### config.mk
export PLATFORM = asap7
export DESIGN_NAME = command_serializer_flat
export DESIGN_NICKNAME = d
export VERILOG_FILES = /design/src/rtl/command_serializer_if.sv /design/src/rtl/command_serializer.sv /design/src/flat_wrapper.sv
export SDC_FILE = /design/constraint.sdc
export NUM_CORES = 1
export LEC_CHECK = 0
export ABC_AREA = 1
export ABC_CLOCK_PERIOD_IN_PS = 621
export BUFFER_PORTS_ARGS = -buffer_cell BUFx2_ASAP7_75t_R
export CORE_MARGIN = 1.2
export CORE_UTILIZATION = 58
export CORNER = WC
export CTS_BUF_LIST = BUFx4_ASAP7_75t_R BUFx8_ASAP7_75t_R
export DETAILED_ROUTE_END_ITERATION = 8
export GPL_ROUTABILITY_DRIVEN = 0
export HOLD_SLACK_MARGIN = 12.0
export PLACE_DENSITY_LB_ADDON = 0.05
export SLEW_MARGIN = 25
export SYNTH_ARGS = -nofsm -noshare
export SYNTH_HDL_FRONTEND = slang
export SYNTH_SLANG_ARGS = --single-unit
### constraint.sdc
# times in ps, capacitances in fF
create_clock -name clk -period 621 [get_ports clk]
set_clock_uncertainty 10 [all_clocks]
set_input_delay 124.2 -clock clk [delete_from_list [all_inputs] [get_ports clk]]
set_output_delay 124.2 -clock clk [all_outputs]
set_load 1 [all_outputs]
### src/rtl/command_serializer_if.sv
// command_serializer_if: handshake and status bundle for command_serializer.
//   req_*          parallel command request (valid/ready)
//   tx_*           outgoing byte stream toward the pipeline command input
//   rx_*           response byte stream coming back from the command input
//   done_*, busy   completion pulse, status and response byte, activity flag
//   stray_count    saturating count of response bytes received outside WAIT_RESP
// The slave modport is used by command_serializer; master is the driver/loader side.
interface command_serializer_if #(
  parameter int PAYLOAD_BYTES = 36,
  parameter int LEN_W         = $clog2(PAYLOAD_BYTES + 1)
);
  logic                       req_valid;
  logic                       req_ready;
  logic [7:0]                 req_opcode;
  logic [LEN_W-1:0]           req_len;
  logic [8*PAYLOAD_BYTES-1:0] req_payload;
  logic                       req_expect_resp;

  logic                       tx_valid;
  logic                       tx_ready;
  logic [7:0]                 tx_data;

  logic                       rx_valid;
  logic                       rx_ready;
  logic [7:0]                 rx_data;

  logic                       done_valid;
  logic [1:0]                 done_status;
  logic [7:0]                 done_resp;
  logic                       busy;
  logic [7:0]                 stray_count;

  modport master (
    output req_valid, req_opcode, req_len, req_payload, req_expect_resp,
    input  req_ready,
    input  tx_valid, tx_data,
    output tx_ready,
    output rx_valid, rx_data,
    input  rx_ready,
    input  done_valid, done_status, done_resp, busy, stray_count
  );

  modport slave (
    input  req_valid, req_opcode, req_len, req_payload, req_expect_resp,
    output req_ready,
    output tx_valid, tx_data,
    input  tx_ready,
    input  rx_valid, rx_data,
    output rx_ready,
    output done_valid, done_status, done_resp, busy, stray_count
  );
endinterface

### src/rtl/command_serializer.sv
// command_serializer: turns one parallel command (opcode + payload) into a byte
// stream, optionally waits for a one-byte response, then pulses done with status.
// Ports:
//   clk   rising-edge clock
//   rst   synchronous, active-high reset
//   bus   command_serializer_if.slave (request, tx stream, rx stream, status)
//
// state     | meaning
// ----------+-----------------------------------------------------------
// IDLE      | req_ready high, waiting for a command
// SEND_OP   | opcode byte presented on tx
// SEND_PAY  | payload bytes presented on tx, byte 0 first
// WAIT_RESP | waiting for the response byte or the timeout
// DONE      | one-cycle done pulse, status/resp registers already valid
module command_serializer #(
  parameter int PAYLOAD_BYTES = 36,
  parameter int LEN_W         = $clog2(PAYLOAD_BYTES + 1),
  parameter int RESP_TIMEOUT  = 1024
) (
  input logic                clk,
  input logic                rst,
  command_serializer_if.slave bus
);

  localparam int TMR_W = (RESP_TIMEOUT > 1) ? $clog2(RESP_TIMEOUT) : 1;
  localparam logic [TMR_W-1:0] TMR_LOAD = TMR_W'(RESP_TIMEOUT - 1);
  localparam logic [LEN_W-1:0] MAX_LEN  = LEN_W'(PAYLOAD_BYTES);

  typedef enum logic [2:0] {IDLE, SEND_OP, SEND_PAY, WAIT_RESP, DONE} state_t;

  state_t                     state, state_nx;
  logic [7:0]                 tx_data_q;
  logic [8*PAYLOAD_BYTES-1:0] pay_q;
  logic [LEN_W-1:0]           pay_left;
  logic                       exp_q;
  logic [TMR_W-1:0]           tmr;
  logic [1:0]                 status_q;
  logic [7:0]                 resp_q;
  logic [7:0]                 stray_q;
  logic                       accept, tx_hs, rx_hs, timeout;
  logic [LEN_W-1:0]           len_clamped;

  assign len_clamped = (bus.req_len > MAX_LEN) ? MAX_LEN : bus.req_len;
  assign accept      = bus.req_valid && bus.req_ready;
  assign tx_hs       = bus.tx_valid && bus.tx_ready;
  assign rx_hs       = bus.rx_valid && bus.rx_ready;
  assign timeout     = (tmr == '0);

  always_ff @(posedge clk) begin
    if (rst) state <= IDLE;
    else     state <= state_nx;
  end

  always_comb begin
    state_nx        = state;
    bus.req_ready   = 1'b0;
    bus.tx_valid    = 1'b0;
    bus.done_valid  = 1'b0;
    bus.busy        = (state != IDLE);
    // ready outputs are gated so they read 0 during any cycle with rst high
    bus.rx_ready    = !rst;
    unique case (state)
      IDLE: begin
        bus.req_ready = !rst;
        if (accept) state_nx = SEND_OP;
      end
      SEND_OP: begin
        bus.tx_valid = 1'b1;
        if (tx_hs) begin
          if (pay_left != '0) state_nx = SEND_PAY;
          else if (exp_q)     state_nx = WAIT_RESP;
          else                state_nx = DONE;
        end
      end
      SEND_PAY: begin
        bus.tx_valid = 1'b1;
        if (tx_hs && pay_left == LEN_W'(1)) state_nx = exp_q ? WAIT_RESP : DONE;
      end
      WAIT_RESP: begin
        if (rx_hs || timeout) state_nx = DONE;
      end
      DONE: begin
        bus.done_valid = 1'b1;
        state_nx       = IDLE;
      end
      default: state_nx = IDLE;
    endcase
  end

  always_ff @(posedge clk) begin
    if (rst) begin
      tx_data_q <= 8'h00;
      pay_q     <= '0;
      pay_left  <= '0;
      exp_q     <= 1'b0;
      tmr       <= TMR_LOAD;
      status_q  <= 2'b00;
      resp_q    <= 8'h00;
      stray_q   <= 8'h00;
    end else begin
      if (accept) begin
        tx_data_q <= bus.req_opcode;
        pay_q     <= bus.req_payload;
        pay_left  <= len_clamped;
        exp_q     <= bus.req_expect_resp;
      end
      // tx_data is preloaded with the next payload byte on every handshake so
      // back-to-back bytes go out with no bubble; pay_q shifts byte 0 out first.
      if (tx_hs) begin
        tx_data_q <= pay_q[7:0];
        pay_q     <= pay_q >> 8;
        if (state == SEND_PAY) pay_left <= pay_left - LEN_W'(1);
      end
      // down-counter: loaded outside WAIT_RESP, terminal count 0 means RESP_TIMEOUT cycles elapsed
      if (state == WAIT_RESP) tmr <= tmr - TMR_W'(1);
      else                    tmr <= TMR_LOAD;
      if (state != DONE && state_nx == DONE) begin
        if (!exp_q) begin
          status_q <= 2'b11;
          resp_q   <= 8'h00;
        end else if (rx_hs) begin
          status_q <= (bus.rx_data == 8'h00) ? 2'b00 : 2'b01;
          resp_q   <= bus.rx_data;
        end else begin
          status_q <= 2'b10;
          resp_q   <= 8'h00;
        end
      end
      if (rx_hs && state != WAIT_RESP && stray_q != 8'hFF) stray_q <= stray_q + 8'd1;
    end
  end

  assign bus.tx_data     = tx_data_q;
  assign bus.done_status = status_q;
  assign bus.done_resp   = resp_q;
  assign bus.stray_count = stray_q;

endmodule

### src/flat_wrapper.sv
// flat-port wrapper written by rule: the top's interface ports become plain ports
module command_serializer_flat 
#(
  parameter int PAYLOAD_BYTES = 36,
  parameter int LEN_W         = $clog2(PAYLOAD_BYTES + 1),
  parameter int RESP_TIMEOUT  = 1024
)
  (clk, rst, bus_req_valid, bus_req_opcode, bus_req_len, bus_req_payload, bus_req_expect_resp, bus_req_ready, bus_tx_valid, bus_tx_data, bus_tx_ready, bus_rx_valid, bus_rx_data, bus_rx_ready, bus_done_valid, bus_done_status, bus_done_resp, bus_busy, bus_stray_count);
  command_serializer_if #(.PAYLOAD_BYTES(PAYLOAD_BYTES), .LEN_W(LEN_W)) bus_i ();
  input logic clk;
  input logic rst;
  input wire logic [$bits(bus_i.req_valid)-1:0] bus_req_valid;
  input wire logic [$bits(bus_i.req_opcode)-1:0] bus_req_opcode;
  input wire logic [$bits(bus_i.req_len)-1:0] bus_req_len;
  input wire logic [$bits(bus_i.req_payload)-1:0] bus_req_payload;
  input wire logic [$bits(bus_i.req_expect_resp)-1:0] bus_req_expect_resp;
  output wire logic [$bits(bus_i.req_ready)-1:0] bus_req_ready;
  output wire logic [$bits(bus_i.tx_valid)-1:0] bus_tx_valid;
  output wire logic [$bits(bus_i.tx_data)-1:0] bus_tx_data;
  input wire logic [$bits(bus_i.tx_ready)-1:0] bus_tx_ready;
  input wire logic [$bits(bus_i.rx_valid)-1:0] bus_rx_valid;
  input wire logic [$bits(bus_i.rx_data)-1:0] bus_rx_data;
  output wire logic [$bits(bus_i.rx_ready)-1:0] bus_rx_ready;
  output wire logic [$bits(bus_i.done_valid)-1:0] bus_done_valid;
  output wire logic [$bits(bus_i.done_status)-1:0] bus_done_status;
  output wire logic [$bits(bus_i.done_resp)-1:0] bus_done_resp;
  output wire logic [$bits(bus_i.busy)-1:0] bus_busy;
  output wire logic [$bits(bus_i.stray_count)-1:0] bus_stray_count;
  assign bus_i.req_valid = bus_req_valid;
  assign bus_i.req_opcode = bus_req_opcode;
  assign bus_i.req_len = bus_req_len;
  assign bus_i.req_payload = bus_req_payload;
  assign bus_i.req_expect_resp = bus_req_expect_resp;
  assign bus_req_ready = bus_i.req_ready;
  assign bus_tx_valid = bus_i.tx_valid;
  assign bus_tx_data = bus_i.tx_data;
  assign bus_i.tx_ready = bus_tx_ready;
  assign bus_i.rx_valid = bus_rx_valid;
  assign bus_i.rx_data = bus_rx_data;
  assign bus_rx_ready = bus_i.rx_ready;
  assign bus_done_valid = bus_i.done_valid;
  assign bus_done_status = bus_i.done_status;
  assign bus_done_resp = bus_i.done_resp;
  assign bus_busy = bus_i.busy;
  assign bus_stray_count = bus_i.stray_count;
  command_serializer #(.PAYLOAD_BYTES(PAYLOAD_BYTES), .LEN_W(LEN_W), .RESP_TIMEOUT(RESP_TIMEOUT)) u_core (.clk(clk), .rst(rst), .bus(bus_i));
endmodule
## Word-level counts from Yosys, hierarchy flattened

Index checks and enable logic that the tools add are counted.

| operators by class | value |
|---|---|
| magnitude comparators | 1 |
| bitwise logic cells | 1 |
| muxes and demuxes | 23 |
| $add $sub $neg | 3 |
| equal/unequal tests | 9 |
| reduce and logical (&&, ||, !) cells | 18 |

Operators with widths:

| kind | count |
|---|---|
| 280-bit 2-to-1 mux | 2 |
| 8-bit 2-to-1 mux | 4 |
| 6-bit 2-to-1 mux | 4 |
| 3-bit 2-to-1 mux | 6 |
| 3-bit case mux with 4 select lines | 1 |
| 10-bit zero test | 1 |
| 10-bit by 1-bit subtractor with 10-bit output (second input constant) | 1 |
| 8-bit by 1-bit adder with 8-bit output (second input constant) | 1 |
| 8-bit zero test | 1 |
| 8-bit != test (second input constant) | 1 |
| 1-bit logical AND | 7 |
| 3-bit by 2-bit equality test with 1-bit output (second input constant) | 2 |
| 3-bit equality test (second input constant) | 2 |
| 6-bit by 1-bit equality test with 1-bit output (second input constant) | 1 |
| 6-bit greater-than comparator (second input constant) | 1 |
| 6-bit nonzero test | 1 |
| 2-bit OR reduction | 3 |
| 6-bit by 1-bit subtractor with 6-bit output (second input constant) | 1 |
| 1-bit 2-to-1 mux | 4 |
| 2-bit 2-to-1 mux | 2 |
| 3-bit by 1-bit equality test with 1-bit output (second input constant) | 1 |
| 3-bit zero test | 1 |
| 3-bit by 2-bit != test with 1-bit output (second input constant) | 1 |
| 3-bit != test (second input constant) | 1 |
| other kinds (5) | 5 |

| storage, ports and cells | value |
|---|---|
| register bits after elaboration | 334 |
| output and inout bits | 31 |

## Longest topological paths before layout

| depth | value |
|---|---|
| depth in word-level cells | 9 |
| depth in mapped cells | 10 |
| gate-level depth less buffers | 9 |

## Worst setup path before layout

Ideal clock, no wire load.

| timing | value |
|---|---|
| kind | register to register |
| start | register u_core.state[1] |
| end | register u_core.pay_q[168] |
| path buffers | 3 |
| required time | 582.7 ps |
| arrival | 423.6 ps |
| stages on the path, launching flop included | 10 |
| setup slack | 159.1 ps |
| cells stage by stage | DFFHQNx1 INVx1 NAND2x1 AOI21x1 BUFx3 INVx3 BUFx3 BUFx2 AND3x1 OA21x2 |

| between the ends | value |
|---|---|
| longest elaborated chain between the ends | 5 |

RTL lines:

| what | line | RTL |
|---|---|---|
| from (decl) | command_serializer.sv:31 | `state_t state, state_nx;` |
| from (signal assigned) | command_serializer.sv:51 | `else state <= state_nx;` |
| 3-bit by 1-bit equality test with 1-bit output or 3-bit by 2-bit equality test with 1-bit output (tied branches) | command_serializer.sv:62 | `unique case (state)` |
| 2-bit OR reduction (no line) | - |  |
| 1-bit 2-to-1 mux | command_serializer.sv:62 |  |
| 1-bit logical AND | command_serializer.sv:45 | `assign tx_hs = bus.tx_valid && bus.tx_ready;` |
| 280-bit 2-to-1 mux or 2-bit nonzero test (tied branches) | - |  |
| to (signal assigned) | command_serializer.sv:103 | `pay_q <= bus.req_payload;` |
| to (signal assigned) | command_serializer.sv:111 | `pay_q <= pay_q >> 8;` |
| to (decl) | command_serializer.sv:33 | `logic [8*PAYLOAD_BYTES-1:0] pay_q;` |

Several ways; a longest one is shown, not always the timed one.
A chain may end at the register's enable or synchronous reset.

## Worst setup path after layout

| timing | value |
|---|---|
| start | register u_core.state[1] |
| end | register u_core.pay_q[187] |

The elaborated chain is that of the path after synthesis.

==> summary.md <==
| Metric | Value |
|---|---|
| Share of layout cells above drive strength 1 | 0.335 |
| Logic gate share of total power | 0.199 |
| CP dominant cell by count | BUFx6f |
| Final-report max-slew violation count | 0 |
| Max clock buf depth | 3 |
| Clock root buffer | BUFx4 |
| CTS tree | done |
| HP Class | input port to register |
| Asr flop ratio synth | 0 |
| Clock Sinks | between 300 and 400 |
| PostCTS Resize Cnt | 0 |
| Crit path cell chain | INVx1 -> NAND2x1 -> AOI21x1 -> INVx6 -> BUFx6f -> BUFx6f -> NOR2x1 -> AO21x1 -> OA21x2 |
| Leakage | 3550 nW |
| Element type at the critical path start | register |
| WP data required | 747 ps |
| Sequential share of the synthesized area | 0.396 |
| Crit path max-delay cell type | DFFHQNx1 |
| Die Span Y | between 20 and 25 microns |
| Switching Power | 0.327 mW |
| Crit Path Class | register to register |
| IO buf count | 346 |
| Die W | 23.0 microns |
| Final Critical Period | ~560 ps |
| Routed wire per std cell | 2.16 microns |
| First-pass DRT Iterations | 5 |
| Antenna diodes | 0 |
| Drt first-iter violations | 388 |
| Synth-to-layout area growth | 22.5% |
| Mapped cell area | about 250 sq um |
| CTS buffer count | 43 |
| Number of cells on the critical path | 9 |
| Starting Density | 0.592 |
| # IOs | roughly 350 |
| Tot GR Track Use | 0.127 |
| M4 WL post-DR | 626 microns |
| Reg2Reg Launch Point | u_core.state[1] |
| Netlist cell types | 29 |
| Crit share post-route | 0.896 |
| Crit. Startpoint | u_core.state[1] |
| M3 wire length | 2.63 mm |
| Hold Fails Final Rpt | 0 |
| Cell row count | 75 |
| Most frequent cells in the layout | 612 x BUFx2, 334 x DFFHQNx1, 279 x INVx1 |
| Max IR drop VDD | 0.00194 V |
| Internal power | 0.905 mW |
| Crit path to | u_core.pay_q[187] |
| Sequential power share | 0.451 |
| Grt ovf | 0 |
| Setup Total Neg Slack | 0 ps |
| Setup violators final | 0 |
| DRC viols | 0 |
| Syn Area/Cell | 0.130 sq um |
| Worst R2R Path Depth | 9 |
| Number of fill cells | 2123 |
| Final core utilization | 0.725 |
| Clk network pwr share | 0.350 |
| Final non-filler cell total | 2635 |
| Worst skew pair latency | 147 ps |
| Worst Setup End Kind | register |
| CP Buf/Inv Count | 4 |
| Total die area | between 500 and 600 sq um |
| Largest net degree at the start of global routing | between 70 and 80 |
| Clk slew on worst S/H paths | 22 ps |
| Worst-path maximum fanout | 43 |
| Vias per cell | slightly above 7 |
| Max Fclk | 1.80 GHz |
| Commonest non-fill, non-tap cell in the layout | BUFx2 |
| Routed Antenna Nets | 0 |
| Synth Warn # | 1 |
| Synth Instances | 1896 |
| RSZ-0062 raised after global routing | no |
| Least-Margin Pin Slew | 243 ps |
| DRT M2 WL | 2.12 mm |
| Power Dens Cells | 4100 nW/um^2 |
| Routed Wire Length | 5.69 mm |
| Final #Nets | 2768 |
| Setup slack, reg-to-reg | 64 ps |
| Max cap viols | 0 |
| DP HPWL | 3.98 mm |
| CP max stage delay | 110 ps |
| Dpl cells | 2309 |
| #FFs+latches synth | 334 |
| Vias | about 19000 |
| Post-route design area | 301 sq um |
| Status | finished clean |
| Primary FF master, synth | DFFHQNx1 |
| Sw Share | 0.264 |
| Vias in the first global route | 17760 |
| H-tree depth | 2 |
| Crit path arrival time | 683 ps |
| First-pass GRT wire length | approximately 8.9 mm |
| Max-slew headroom | 0.241 |
| FF-to-FF End | u_core.pay_q[187] |
| Syn_nets | around 2200 |
| Core box area | 416 sq um |
| Crit-path leading delay family | buffers and inverters |
| DP Area | 271 sq um |
## flip-flops by register name, summed over array words and instances (netlist names)
name / count
u_core.bus.tx_data: 8
u_core.bus.done_resp: 8
u_core.pay_left: 6
u_core.exp_q: 1
u_core.pay_q: 288
u_core.bus.done_status: 2
u_core.state: 3
u_core.tmr: 10
u_core.bus.stray_count: 8
## metal layers
layer	track usage	vias up	share of wire
M7	0	-	0
M6	0	0	0
M3	0.241	1168	0.46
M4	0.0383	241	0.11
M5	0.0465	0	0.055
M1	-	7463	-
M2	0.299	10070	0.37
## power groups by stage
stage | logic (mW) | clock network [mW] | registers, mW
after detailed placement | 0.223 | 0 | 0.574
final | 0.246 | 0.433 | 0.557
after CTS | 0.243 | 0.436 | 0.557
after floorplan | 0.171 | 0 | 0.572
after global routing | 0.257 | 0.455 | 0.558
after global placement | 0.221 | 0 | 0.573
## kinds of logic (layout without fill, tap and decap cells)
group | count (synthesis) | in the layout | synth area share
compound gates | 659 | 659 | 0.329
simple gates | 467 | 467 | 0.173
buf+inv | 432 | 1021 | 0.0992
flops | 334 | 334 | 0.396
xor+xnor | 4 | 4 | 0.00261
## worst register-to-register path: cells and delay by family, from the launching register on
| kind | cells | stage delay (ps) |
|---|---|---|
| flops | 1 | 110 |
| buf+inv | 4 | 201 |
| simple gates | 2 | 110 |
| compound gates | 3 | 117 |
## how the worst min path moves through the flow
stage	from	end	slack [ps]	cells after the start
3_3_place_gp	u_core.bus.stray_count[7]	u_core.bus.stray_count[7]	79	1
6_report	bus_req_expect_resp	u_core.exp_q	25	3
3_5_place_dp	u_core.bus.stray_count[7]	u_core.bus.stray_count[7]	80	1
4_1_cts	bus_rx_data[1]	u_core.bus.done_resp[1]	14	4
2_1_floorplan	u_core.bus.stray_count[6]	u_core.bus.stray_count[6]	76	1
5_1_grt	bus_req_expect_resp	u_core.exp_q	13	3
## synth_stat cells, types with 4 or more instances
master      n  area share
DFFHQNx1  334        0.40
INVx1     280       0.050
AOI21x1   259        0.12
AOI22x1   233        0.14
NAND2x1   213       0.076
BUFx2     114       0.034
NOR2x1     83       0.030
AND3x1     76       0.027
OA21x2     71       0.029
AO21x1     67       0.024
OR3x1      64       0.023
OAI21x1    21       0.010
BUFx3      20      0.0071
NAND3x1    15      0.0098
BUFx4f     13      0.0062
AND2x2      5      0.0018
XOR2x2      4      0.0026
## layout make-up
cell class | count | area [sq um] | share of cell area
multi-input cells | 1130 | 124 | 0.412
flip-flops and latches | 334 | 97.4 | 0.323
repair buffers | 661 | 51.7 | 0.172
inverters | 282 | 12.6 | 0.0418
clock buffers | 74 | 10.8 | 0.0360
well taps | 150 | 4.37 | 0.0145
clock inverters | 4 | 0.233 | 0.000774
## timing repair
| action | 4_1_cts | 5_1_grt |
|---|---|---|
| hold buffers | 237 | 7 |
| setup buffers | 0 | 0 |
| hold endpoints to repair | 243 | 7 |
## per-stage QoR
step,total power [mW],hold WS (ps),worst slack (ps)
6_report,1.24,25.3,64.4
5_1_grt,1.27,13.1,51.1
4_1_cts,1.24,14.4,81.6
3_5_place_dp,0.796,79.6,86.3
3_3_place_gp,0.794,79.3,90.5
2_1_floorplan,0.744,75.9,159
Note: power is estimated with default switching activity, not from simulation.
